## src/rtl/fpu_cfg_pkg.sv

```systemverilog
// Shared constants and types for the FPU configuration register window.
package fpu_cfg_pkg;

    localparam int NUM_CFG_WORDS = 16;
    localparam int CFG_IDX_W     = $clog2(NUM_CFG_WORDS);

    localparam logic [31:0] CFG_WORD0_OFS = 32'h0000_0000;
    localparam logic [31:0] CTRL_OFS      = 32'h0000_0040;

    localparam int CTRL_START_BIT    = 0;
    localparam int CTRL_BUSY_BIT     = 1;
    localparam int CTRL_DONE_BIT     = 2;
    localparam int CTRL_ADDR_ERR_BIT = 3;

    typedef enum logic [1:0] {
        IDLE,
        WAIT,
        RESP
    } fpu_cfg_resp_state_t;

endpackage

```

## src/rtl/fpu_cfg_responder.sv

```systemverilog
// Answers FPU config-line fetches after a fixed latency; only START_ADDRESS returns
// the active line, any other address returns zero and flags an address error.
module fpu_cfg_responder
    import fpu_cfg_pkg::*;
#(
    parameter logic [31:0] START_ADDRESS = 32'h1000_0000,
    parameter int          LINE_WIDTH    = 512,
    parameter int          READ_LATENCY  = 2
) (
    input  logic                  clk,
    input  logic                  rst,
    input  logic                  i_req,
    input  logic [31:0]           i_addr,
    input  logic [LINE_WIDTH-1:0] i_line,
    output logic                  o_valid,
    output logic [LINE_WIDTH-1:0] o_data,
    output logic                  o_addr_err
);

    localparam int              CNT_W    = (READ_LATENCY > 1) ? $clog2(READ_LATENCY) : 1;
    localparam logic [CNT_W-1:0] CNT_LOAD = CNT_W'(READ_LATENCY - 1);
    localparam logic [CNT_W-1:0] CNT_ONE  = CNT_W'(1);

    fpu_cfg_resp_state_t   r_state;
    logic [CNT_W-1:0]      r_cnt;
    logic [31:0]           r_addr;
    logic                  r_valid;
    logic [LINE_WIDTH-1:0] r_data;
    logic                  r_addr_err;

    logic [31:0] w_rsp_addr;
    logic        w_hit;

    // A latency-1 response is issued straight from IDLE, so the live address is checked there.
    assign w_rsp_addr = (r_state == IDLE) ? i_addr : r_addr;
    assign w_hit      = (w_rsp_addr == START_ADDRESS);

    always_ff @(posedge clk or posedge rst) begin
        if (rst) begin
            r_state    <= IDLE;
            r_cnt      <= '0;
            r_addr     <= '0;
            r_valid    <= 1'b0;
            r_data     <= '0;
            r_addr_err <= 1'b0;
        end else begin
            r_valid    <= 1'b0;
            r_data     <= '0;
            r_addr_err <= 1'b0;
            case (r_state)
                IDLE: begin
                    if (i_req) begin
                        r_addr <= i_addr;
                        if (READ_LATENCY == 1) begin
                            r_state <= RESP;
                            r_valid <= 1'b1;
                            if (w_hit) r_data <= i_line;
                            else       r_addr_err <= 1'b1;
                        end else begin
                            r_cnt   <= CNT_LOAD;
                            r_state <= WAIT;
                        end
                    end
                end
                WAIT: begin
                    if (r_cnt == CNT_ONE) begin
                        r_cnt   <= '0;
                        r_state <= RESP;
                        r_valid <= 1'b1;
                        if (w_hit) r_data <= i_line;
                        else       r_addr_err <= 1'b1;
                    end else begin
                        r_cnt <= r_cnt - CNT_ONE;
                    end
                end
                RESP: begin
                    r_state <= IDLE;
                end
                default: begin
                    r_state <= IDLE;
                end
            endcase
        end
    end

    assign o_valid    = r_valid;
    assign o_data     = r_data;
    assign o_addr_err = r_addr_err;

endmodule

```

## src/rtl/fpu_config_regs.sv

```systemverilog
// CPU register window holding a shadow/active pair of FPU config lines, with
// START/BUSY/DONE/ADDR_ERR control and a latency-matched fetch responder.
module fpu_config_regs
    import fpu_cfg_pkg::*;
#(
    parameter logic [31:0] START_ADDRESS = 32'h1000_0000,
    parameter int          LINE_WIDTH    = 512,
    parameter int          READ_LATENCY  = 2
) (
    input  logic                  clk,
    input  logic                  rst,
    input  logic                  cpu_wr_en,
    input  logic                  cpu_rd_en,
    input  logic [31:0]           cpu_addr,
    input  logic [31:0]           cpu_wr_data,
    output logic [31:0]           cpu_rd_data,
    output logic                  cpu_rd_valid,
    output logic                  fpu_start,
    input  logic                  fpu_done,
    input  logic                  fpu_data_request,
    input  logic [31:0]           fpu_address,
    output logic                  fpu_data_valid,
    output logic [LINE_WIDTH-1:0] fpu_data,
    output logic                  irq
);

    logic [LINE_WIDTH-1:0] r_shadow;
    logic [LINE_WIDTH-1:0] r_active;
    logic                  r_busy;
    logic                  r_done;
    logic                  r_addr_err;
    logic                  r_start;
    logic [31:0]           r_rd_data;
    logic                  r_rd_valid;

    logic [31:0]          w_offset;
    logic                 w_is_cfg;
    logic                 w_is_ctrl;
    logic [CFG_IDX_W-1:0] w_word_idx;
    logic                 w_cfg_wr;
    logic                 w_ctrl_wr;
    logic                 w_start;
    logic                 w_done_set;
    logic                 w_err_set;
    logic                 w_rd_req;
    logic [31:0]          w_rd_word;

    // Addresses below the base wrap to huge offsets, so one compare bounds the window.
    assign w_offset   = cpu_addr - START_ADDRESS;
    assign w_is_cfg   = (w_offset < CTRL_OFS);
    assign w_is_ctrl  = (w_offset == CTRL_OFS);
    assign w_word_idx = w_offset[CFG_IDX_W+1:2];

    assign w_cfg_wr   = cpu_wr_en && w_is_cfg;
    assign w_ctrl_wr  = cpu_wr_en && w_is_ctrl;
    assign w_start    = w_ctrl_wr && cpu_wr_data[CTRL_START_BIT] && !r_busy;
    assign w_done_set = fpu_done && r_busy;
    assign w_rd_req   = cpu_rd_en && !cpu_wr_en;

    always_comb begin
        w_rd_word = '0;
        if (w_is_cfg) begin
            w_rd_word = r_shadow[{w_word_idx, 5'b0} +: 32];
        end else if (w_is_ctrl) begin
            w_rd_word[CTRL_BUSY_BIT]     = r_busy;
            w_rd_word[CTRL_DONE_BIT]     = r_done;
            w_rd_word[CTRL_ADDR_ERR_BIT] = r_addr_err;
        end
    end

    always_ff @(posedge clk or posedge rst) begin
        if (rst) begin
            r_shadow   <= '0;
            r_active   <= '0;
            r_busy     <= 1'b0;
            r_done     <= 1'b0;
            r_addr_err <= 1'b0;
            r_start    <= 1'b0;
            r_rd_data  <= '0;
            r_rd_valid <= 1'b0;
        end else begin
            if (w_cfg_wr) begin
                r_shadow[{w_word_idx, 5'b0} +: 32] <= cpu_wr_data;
            end

            // Launch and completion are mutually exclusive: one needs !busy, the other busy.
            r_start <= w_start;
            if (w_start) begin
                r_active <= r_shadow;
                r_busy   <= 1'b1;
            end else if (w_done_set) begin
                r_busy <= 1'b0;
            end

            if (w_done_set) begin
                r_done <= 1'b1;
            end else if (w_ctrl_wr && cpu_wr_data[CTRL_DONE_BIT]) begin
                r_done <= 1'b0;
            end

            if (w_err_set) begin
                r_addr_err <= 1'b1;
            end else if (w_ctrl_wr && cpu_wr_data[CTRL_ADDR_ERR_BIT]) begin
                r_addr_err <= 1'b0;
            end

            r_rd_valid <= w_rd_req;
            r_rd_data  <= w_rd_req ? w_rd_word : 32'h0;
        end
    end

    fpu_cfg_responder #(
        .START_ADDRESS (START_ADDRESS),
        .LINE_WIDTH    (LINE_WIDTH),
        .READ_LATENCY  (READ_LATENCY)
    ) u_responder (
        .clk        (clk),
        .rst        (rst),
        .i_req      (fpu_data_request),
        .i_addr     (fpu_address),
        .i_line     (r_active),
        .o_valid    (fpu_data_valid),
        .o_data     (fpu_data),
        .o_addr_err (w_err_set)
    );

    assign cpu_rd_data  = r_rd_data;
    assign cpu_rd_valid = r_rd_valid;
    assign fpu_start    = r_start;
    assign irq          = r_done | r_addr_err;

endmodule
```

## config.mk

```make
export PLATFORM = ihp-sg13g2
export DESIGN_NAME = fpu_config_regs
export DESIGN_NICKNAME = d
export VERILOG_FILES = /design/src/rtl/fpu_cfg_pkg.sv /design/src/rtl/fpu_cfg_responder.sv /design/src/rtl/fpu_config_regs.sv
export SDC_FILE = /design/constraint.sdc
export NUM_CORES = 2
export LEC_CHECK = 0
export ABC_AREA = 1
export BUFFER_PORTS_ARGS = -buffer_cell sg13g2_buf_2
export CORE_MARGIN = 25
export CORE_UTILIZATION = 58
export CTS_CLUSTER_DIAMETER = 150
export CTS_CLUSTER_SIZE = 8
export DETAILED_ROUTE_END_ITERATION = 8
export GPL_TIMING_DRIVEN = 1
export HOLD_SLACK_MARGIN = 0.02
export PLACE_DENSITY = 0.79
export SETUP_SLACK_MARGIN = 0.5
export SYNTH_ARGS = -nofsm -noshare
export SYNTH_HDL_FRONTEND = slang
export SYNTH_SLANG_ARGS = --single-unit
```

## constraint.sdc

```tcl
create_clock -name clk -period 35.9 [get_ports clk]
set_input_delay 1.795 -clock clk [delete_from_list [all_inputs] [get_ports clk]]
set_output_delay 1.795 -clock clk [all_outputs]
set_load 0.02 [all_outputs]
```

# After elaboration in Yosys (flattened, before gate mapping)
# Cells that the tools add are included.
[classes]
order_cmp = 1
eq_ne = 5
shift = 3
n_reduce_logical = 18
addsub = 3
n_mux = 27
bitwise_logic = 1
[ops]
columns = ["operator", "n"]
rows = [
  ["2-to-1 mux 512 bit", 3],
  ["bitwise mux 512 bit", 1],
  ["variable shift 32 x 11 -> 512 bit, first input constant", 1],
  ["variable part select 32 x 11 -> 512 bit", 1],
  ["variable part select 512 x 10 -> 32 bit", 1],
  ["2-to-1 mux 32 bit", 2],
  ["equality test 32 x 29 -> 1 bit, second input constant", 1],
  ["equality test 32 x 7 -> 1 bit, second input constant", 1],
  ["< comparator 32 x 7 -> 1 bit, second input constant", 1],
  ["subtractor 32 x 29 -> 32 bit, second input constant", 1],
  ["2-to-1 mux 28 bit", 1],
  ["2-to-1 mux 1 bit", 14],
  ["negator 9 -> 11 bit", 1],
  ["logical AND 1 bit", 8],
  ["nonzero test 2 bit", 4],
  ["2-to-1 mux 3 bit", 2],
  ["AND reduction 2 bit", 3],
  ["2-to-1 mux 2 bit", 2],
  ["case mux 2 bit (2 select lines)", 1],
  ["equality test 2 x 1 -> 1 bit, second input constant", 1],
  ["zero test 1 bit", 2],
  ["zero test 2 bit", 1],
  ["inequality test 2 x 1 -> 1 bit, second input constant", 1],
  ["inequality test 2 bit, second input constant", 1],
  ["3 further kinds", 3],
]
[totals]
ff_bits = 1610
output_inout_bits = 548
input_bits = 102
wordCells = 72

# Depth between registers and ports, before layout
[depth]
ltp_word = 6
mapped_depth = 16
depth_no_buf = 10

# Modules after synthesis
# A second synthesis with hierarchy kept.
[hier_totals]
hier_cells = 7319
hier_area_um2 = 129146.4
[modules_own_cells]
columns = ["mod", "cells_each", "n_inst", "seq_area_each_um2", "area_per_inst_um2"]
rows = [
  ["fpu_config_regs", 5499, 1, 51977.1, 88754.2],
  ["fpu_cfg_responder", 1820, 1, 26894.9, 40392.2],
]

# Worst setup path before layout
# No wires, ideal clock.
[synth_path]
kind = "in2reg"
start = "input cpu_addr[3]"
end = "register r_active[0]"
arrival_time_ns = 2.923
path_stages = 16
setup_time_ns = 0.119
path_slack_ns = 32.858
n_path_buf = 8
path_cell_list = "buf_8 nor2_2 buf_8 nand3_1 buf_4 nor2_2 nand2_2 nor3_2 buf_8 nand2_2 buf_4 buf_16 buf_16 buf_16 nand2_1 nand2_1"
[synth_between]
elab_chain_cells = 5
[synth_rtl]
columns = ["item", "line", "rtl"]
rows = [
  ["start: declaration", "fpu_config_regs.sv:14", "input logic [31:0] cpu_addr,"],
  ["subtractor 32 x 29 -> 32 bit", "fpu_config_regs.sv:49", "assign w_offset = cpu_addr - START_ADDRESS;"],
  ["equality test 32 x 7 -> 1 bit", "fpu_config_regs.sv:51", "assign w_is_ctrl = (w_offset == CTRL_OFS);"],
  ["logical AND 1 bit", "fpu_config_regs.sv:55", "assign w_ctrl_wr = cpu_wr_en && w_is_ctrl;"],
  ["logical AND 1 bit (2 in series)", "fpu_config_regs.sv:56", "assign w_start = w_ctrl_wr && cpu_wr_data[CTRL_START_BIT] && !r_busy;"],
  ["end signal: assignment", "fpu_config_regs.sv:89", "r_active <= r_shadow;"],
  ["end: declaration", "fpu_config_regs.sv:28", "logic [LINE_WIDTH-1:0] r_active;"],
]
# Every way passes these cells.
# A chain may end at the register's enable or synchronous reset.

# Final worst setup path
[layout_path]
start = "input cpu_addr[3]"
end = "register r_active[181]"
# Same word-level chain as after synthesis.

==> results.json <==
{
  "outcome": "finished with violations",
  "violations": "fanout limit",
  "drv_cap": 0,
  "synth_comb_area_leader": "simple AND/OR/NAND/NOR gates",
  "io_buffers": 649,
  "fp.dieH_um": 519,
  "metal2_usage_pct": 34.5,
  "leakage_nw": 5520,
  "drt_iter0_drc": 5451,
  "synthXorXnorAreaFrac_pct": 0,
  "grt_use_metal4_pct": 1.82,
  "hp-start": "r_active[277]",
  "grt_first_pass_wirelength_mm": 477,
  "routed_wl_mm": 338,
  "netlist_area_um2": 128000,
  "cts_setup_buffers": 0,
  "fanout_violations": 1,
  "dieArea_um2": 269000,
  "synth_compound_area_share_pct": 4.04,
  "whs_endpoint": "u_responder.o_data[277]",
  "insertion_delay_ns": 0.44,
  "syn_nets": 7551,
  "rr_endpoint": "r_active[41]",
  "synth_simple_gate_area_share_pct": 26.3,
  "crit_path_max_fanout": 8,
  "hold_path_depth": 2,
  "setup_violations": 0,
  "finalCriticalPeriod_ns": 4.72,
  "dp_hpwl_mm": 265,
  "critical_path_class": "primary input to register",
  "avgSynthCellArea_um2": 17.1,
  "power_density_nw_per_um2": 29.0,
  "grt_max_degree": 17,
  "clock.fmax_ghz": 0.212,
  "worstPathRequired_ns": 36.21,
  "taps": 0,
  "layout.nets": 8874,
  "cts_tree": "done",
  "grt_pass1_vias": 56600,
  "slew_headroom_pct": 62.6,
  "die_x_um": 519,
  "grt.total_usage_pct": 15.6,
  "reg2reg_depth": 11,
  "final_util_pct": 66.5,
  "clk_pin_slew_ns": 0.02,
  "ant_nets": 0,
  "rsz0062_at_grt": "false",
  "holdBufCountCts": 0,
  "clkSinkCount": 1610,
  "mostFrequentLayoutCells": "2474 x nand2_1, 1610 x dfrbpq_1, 1063 x nand3_1, 1051 x buf_1, 649 x buf_2",
  "ys_types": 27,
  "r2r_start": "r_busy",
  "tns_ns": 0,
  "cts_buffers": 251,
  "startpoint": "cpu_addr[3]",
  "fin_skew_ns": 0.0178,
  "grt_overflow_total": 0,
  "cts-root-buf": "buf_16",
  "ys_warn_count": 1,
  "start_util_pct": 58.6,
  "route.detailed.drc": 0,
  "grt_util_metal3_pct": 26.3,
  "clock_tree.buffer_depth": 4,
  "fin_crit_sh_pct": 13.1,
  "syn2layout_area_growth_pct": 13.7,
  "synthCells": 7449,
  "antenna_found_initial": 2,
  "r2r_slack_ns": 32.96,
  "ioPinCount": 650,
  "dr.pass1.iters": 6,
  "endpoint_kind": "register",
  "viasPerCell": 6.75,
  "crit_path_start_kind": "primary input",
  "cts_resized": 0,
  "synthMuxAreaShare_pct": 0.0996,
  "slew_viol_final": 0,
  "cp_data_arrival_time_ns": 5.03,
  "wl_per_cell_um": 38.5,
  "report.final.hold_viol_count": 0,
  "row_count": 123,
  "drive_above_1_share_pct": 10.6,
  "n_antenna_cell": 0,
  "tightestPinTransition_ns": 0.938,
  "final_area_um2": 145000,
  "grt.busiest_layer": "Metal2",
  "dpl_cell_area_um2": 133000,
  "place_congestion": 0.621,
  "layout.cells.most_common": "nand2_1",
  "ir_drop_mv": 1.83,
  "core_area_um2": 218000,
  "ys_ff_latch": 1610,
  "htreeDepth": 5,
  "holdCritPathClass": "register to register",
  "yosysSeqAreaShare_pct": 61.8,
  "vias": 59300
}
==> report_power, final <==
group          total (W)  internal (W)  switching, W
Clock            0.00160       0.00106      0.000537
Sequential       0.00242       0.00241    0.00000661
Combinational   0.000180     0.0000417      0.000138
==> cells by family after synthesis <==
family / count (synthesis)
compound gates: 549
flops: 1610
mux: 7
buf+inv: 978
simple gates: 4305
==> synth_stat cells <==
| cell | number | area, µm² |
|---|---|---|
| nor2_1 | 639 | 4640 |
| a21oi_1 | 143 | 1300 |
| buf_16 | 33 | 1500 |
| nand2b_1 | 15 | 136 |
| mux2_1 | 7 | 127 |
| buf_2 | 133 | 1210 |
| buf_8 | 34 | 802 |
| inv_2 | 6 | 43.5 |
| nor2b_1 | 30 | 272 |
| nand4_1 | 27 | 294 |
| nand2_2 | 6 | 65.3 |
| dfrbpq_1 | 1610 | 78900 |
| nand3b_1 | 1 | 12.7 |
| o21ai_1 | 309 | 2800 |
| nor3_1 | 37 | 336 |
| buf_1 | 246 | 1790 |
| nand3_1 | 1063 | 9640 |
| buf_4 | 184 | 2670 |
| nor3_2 | 2 | 32.7 |
| inv_1 | 341 | 1860 |
| inv_8 | 1 | 18.1 |
| or2_1 | 1 | 9.07 |
| nand2_1 | 2474 | 18000 |
| a22oi_1 | 96 | 1040 |
| nor4_1 | 6 | 65.3 |
| nor2_2 | 4 | 43.5 |
| a21o_1 | 1 | 12.7 |
==> layout make-up <==
cell class / count / area (µm²)
Sequential cell: 1610 / 78900
Fill cell: 9894 / 72900
Multi-Input combinational cell: 4861 / 38800
Timing Repair Buffer: 1700 / 13500
Clock buffer: 261 / 11800
Inverter: 348 / 1920
Clock inverter: 2 / 18.1
==> worst max-delay path, stage by stage <==
cell and delay (ns):
buf_2 0.15, nor2_2 0.11, nand3_1 0.36, nor2_2 0.13, nand2_2 0.08, nor3_2 0.13, buf_1 0.19, buf_1 0.21
buf_1 0.19, buf_1 0.20, buf_1 0.19, buf_1 0.23, buf_1 0.20, buf_1 0.18, buf_1 0.17, buf_1 0.17
buf_1 0.17, nand3_1 0.10, nand2_1 0.05
==> through the flow <==
| step | power (W) | setup slack [ns] | hold WS [ns] | instances |
|---|---|---|---|---|
| 6_report | 0.00420 | 31.18 | 0.279 | 8782 |
| 5_1_grt | 0.00426 | 31.11 | 0.274 | 8782 |
| 4_1_cts | 0.00418 | 31.42 | 0.263 | 8782 |
| 3_5_place_dp | 0.00261 | 30.91 | 0.269 | 8519 |
| 3_3_place_gp | 0.00261 | 31.04 | 0.270 | 8519 |
| 2_1_floorplan | 0.00275 | 6.98 | 0.253 | 7449 |
==> routing by layer <==
metal / up-vias / wire length, µm
Metal1: 27800 / -
Metal3: 3567 / 157000
Metal5: - / 4700
Metal2: 27600 / 144000
Metal4: 282 / 32200
==> flip-flops by register name (all words and copies together) (netlist names) <==
register	flops
r_busy	1
fpu_start	1
u_responder.o_valid	1
r_addr_err	1
r_shadow	512
cpu_rd_data	32
u_responder.r_state	2
u_responder.r_addr	32
u_responder.o_addr_err	1
u_responder.r_cnt	1
r_done	1
cpu_rd_valid	1
r_active	512
u_responder.o_data	512
==> worst max-delay path by stage <==
stage                endpoint  slack [ns]  cells after the start
2_1_floorplan  cpu_rd_data[0]        6.98                      1
3_3_place_gp    r_active[185]       31.04                     19
3_5_place_dp    r_active[142]       30.91                     19
4_1_cts         r_active[142]       31.42                     19
5_1_grt         r_active[178]       31.11                     19
6_report        r_active[181]       31.18                     19
No activity file was read; power rests on OpenSTA's default activity.
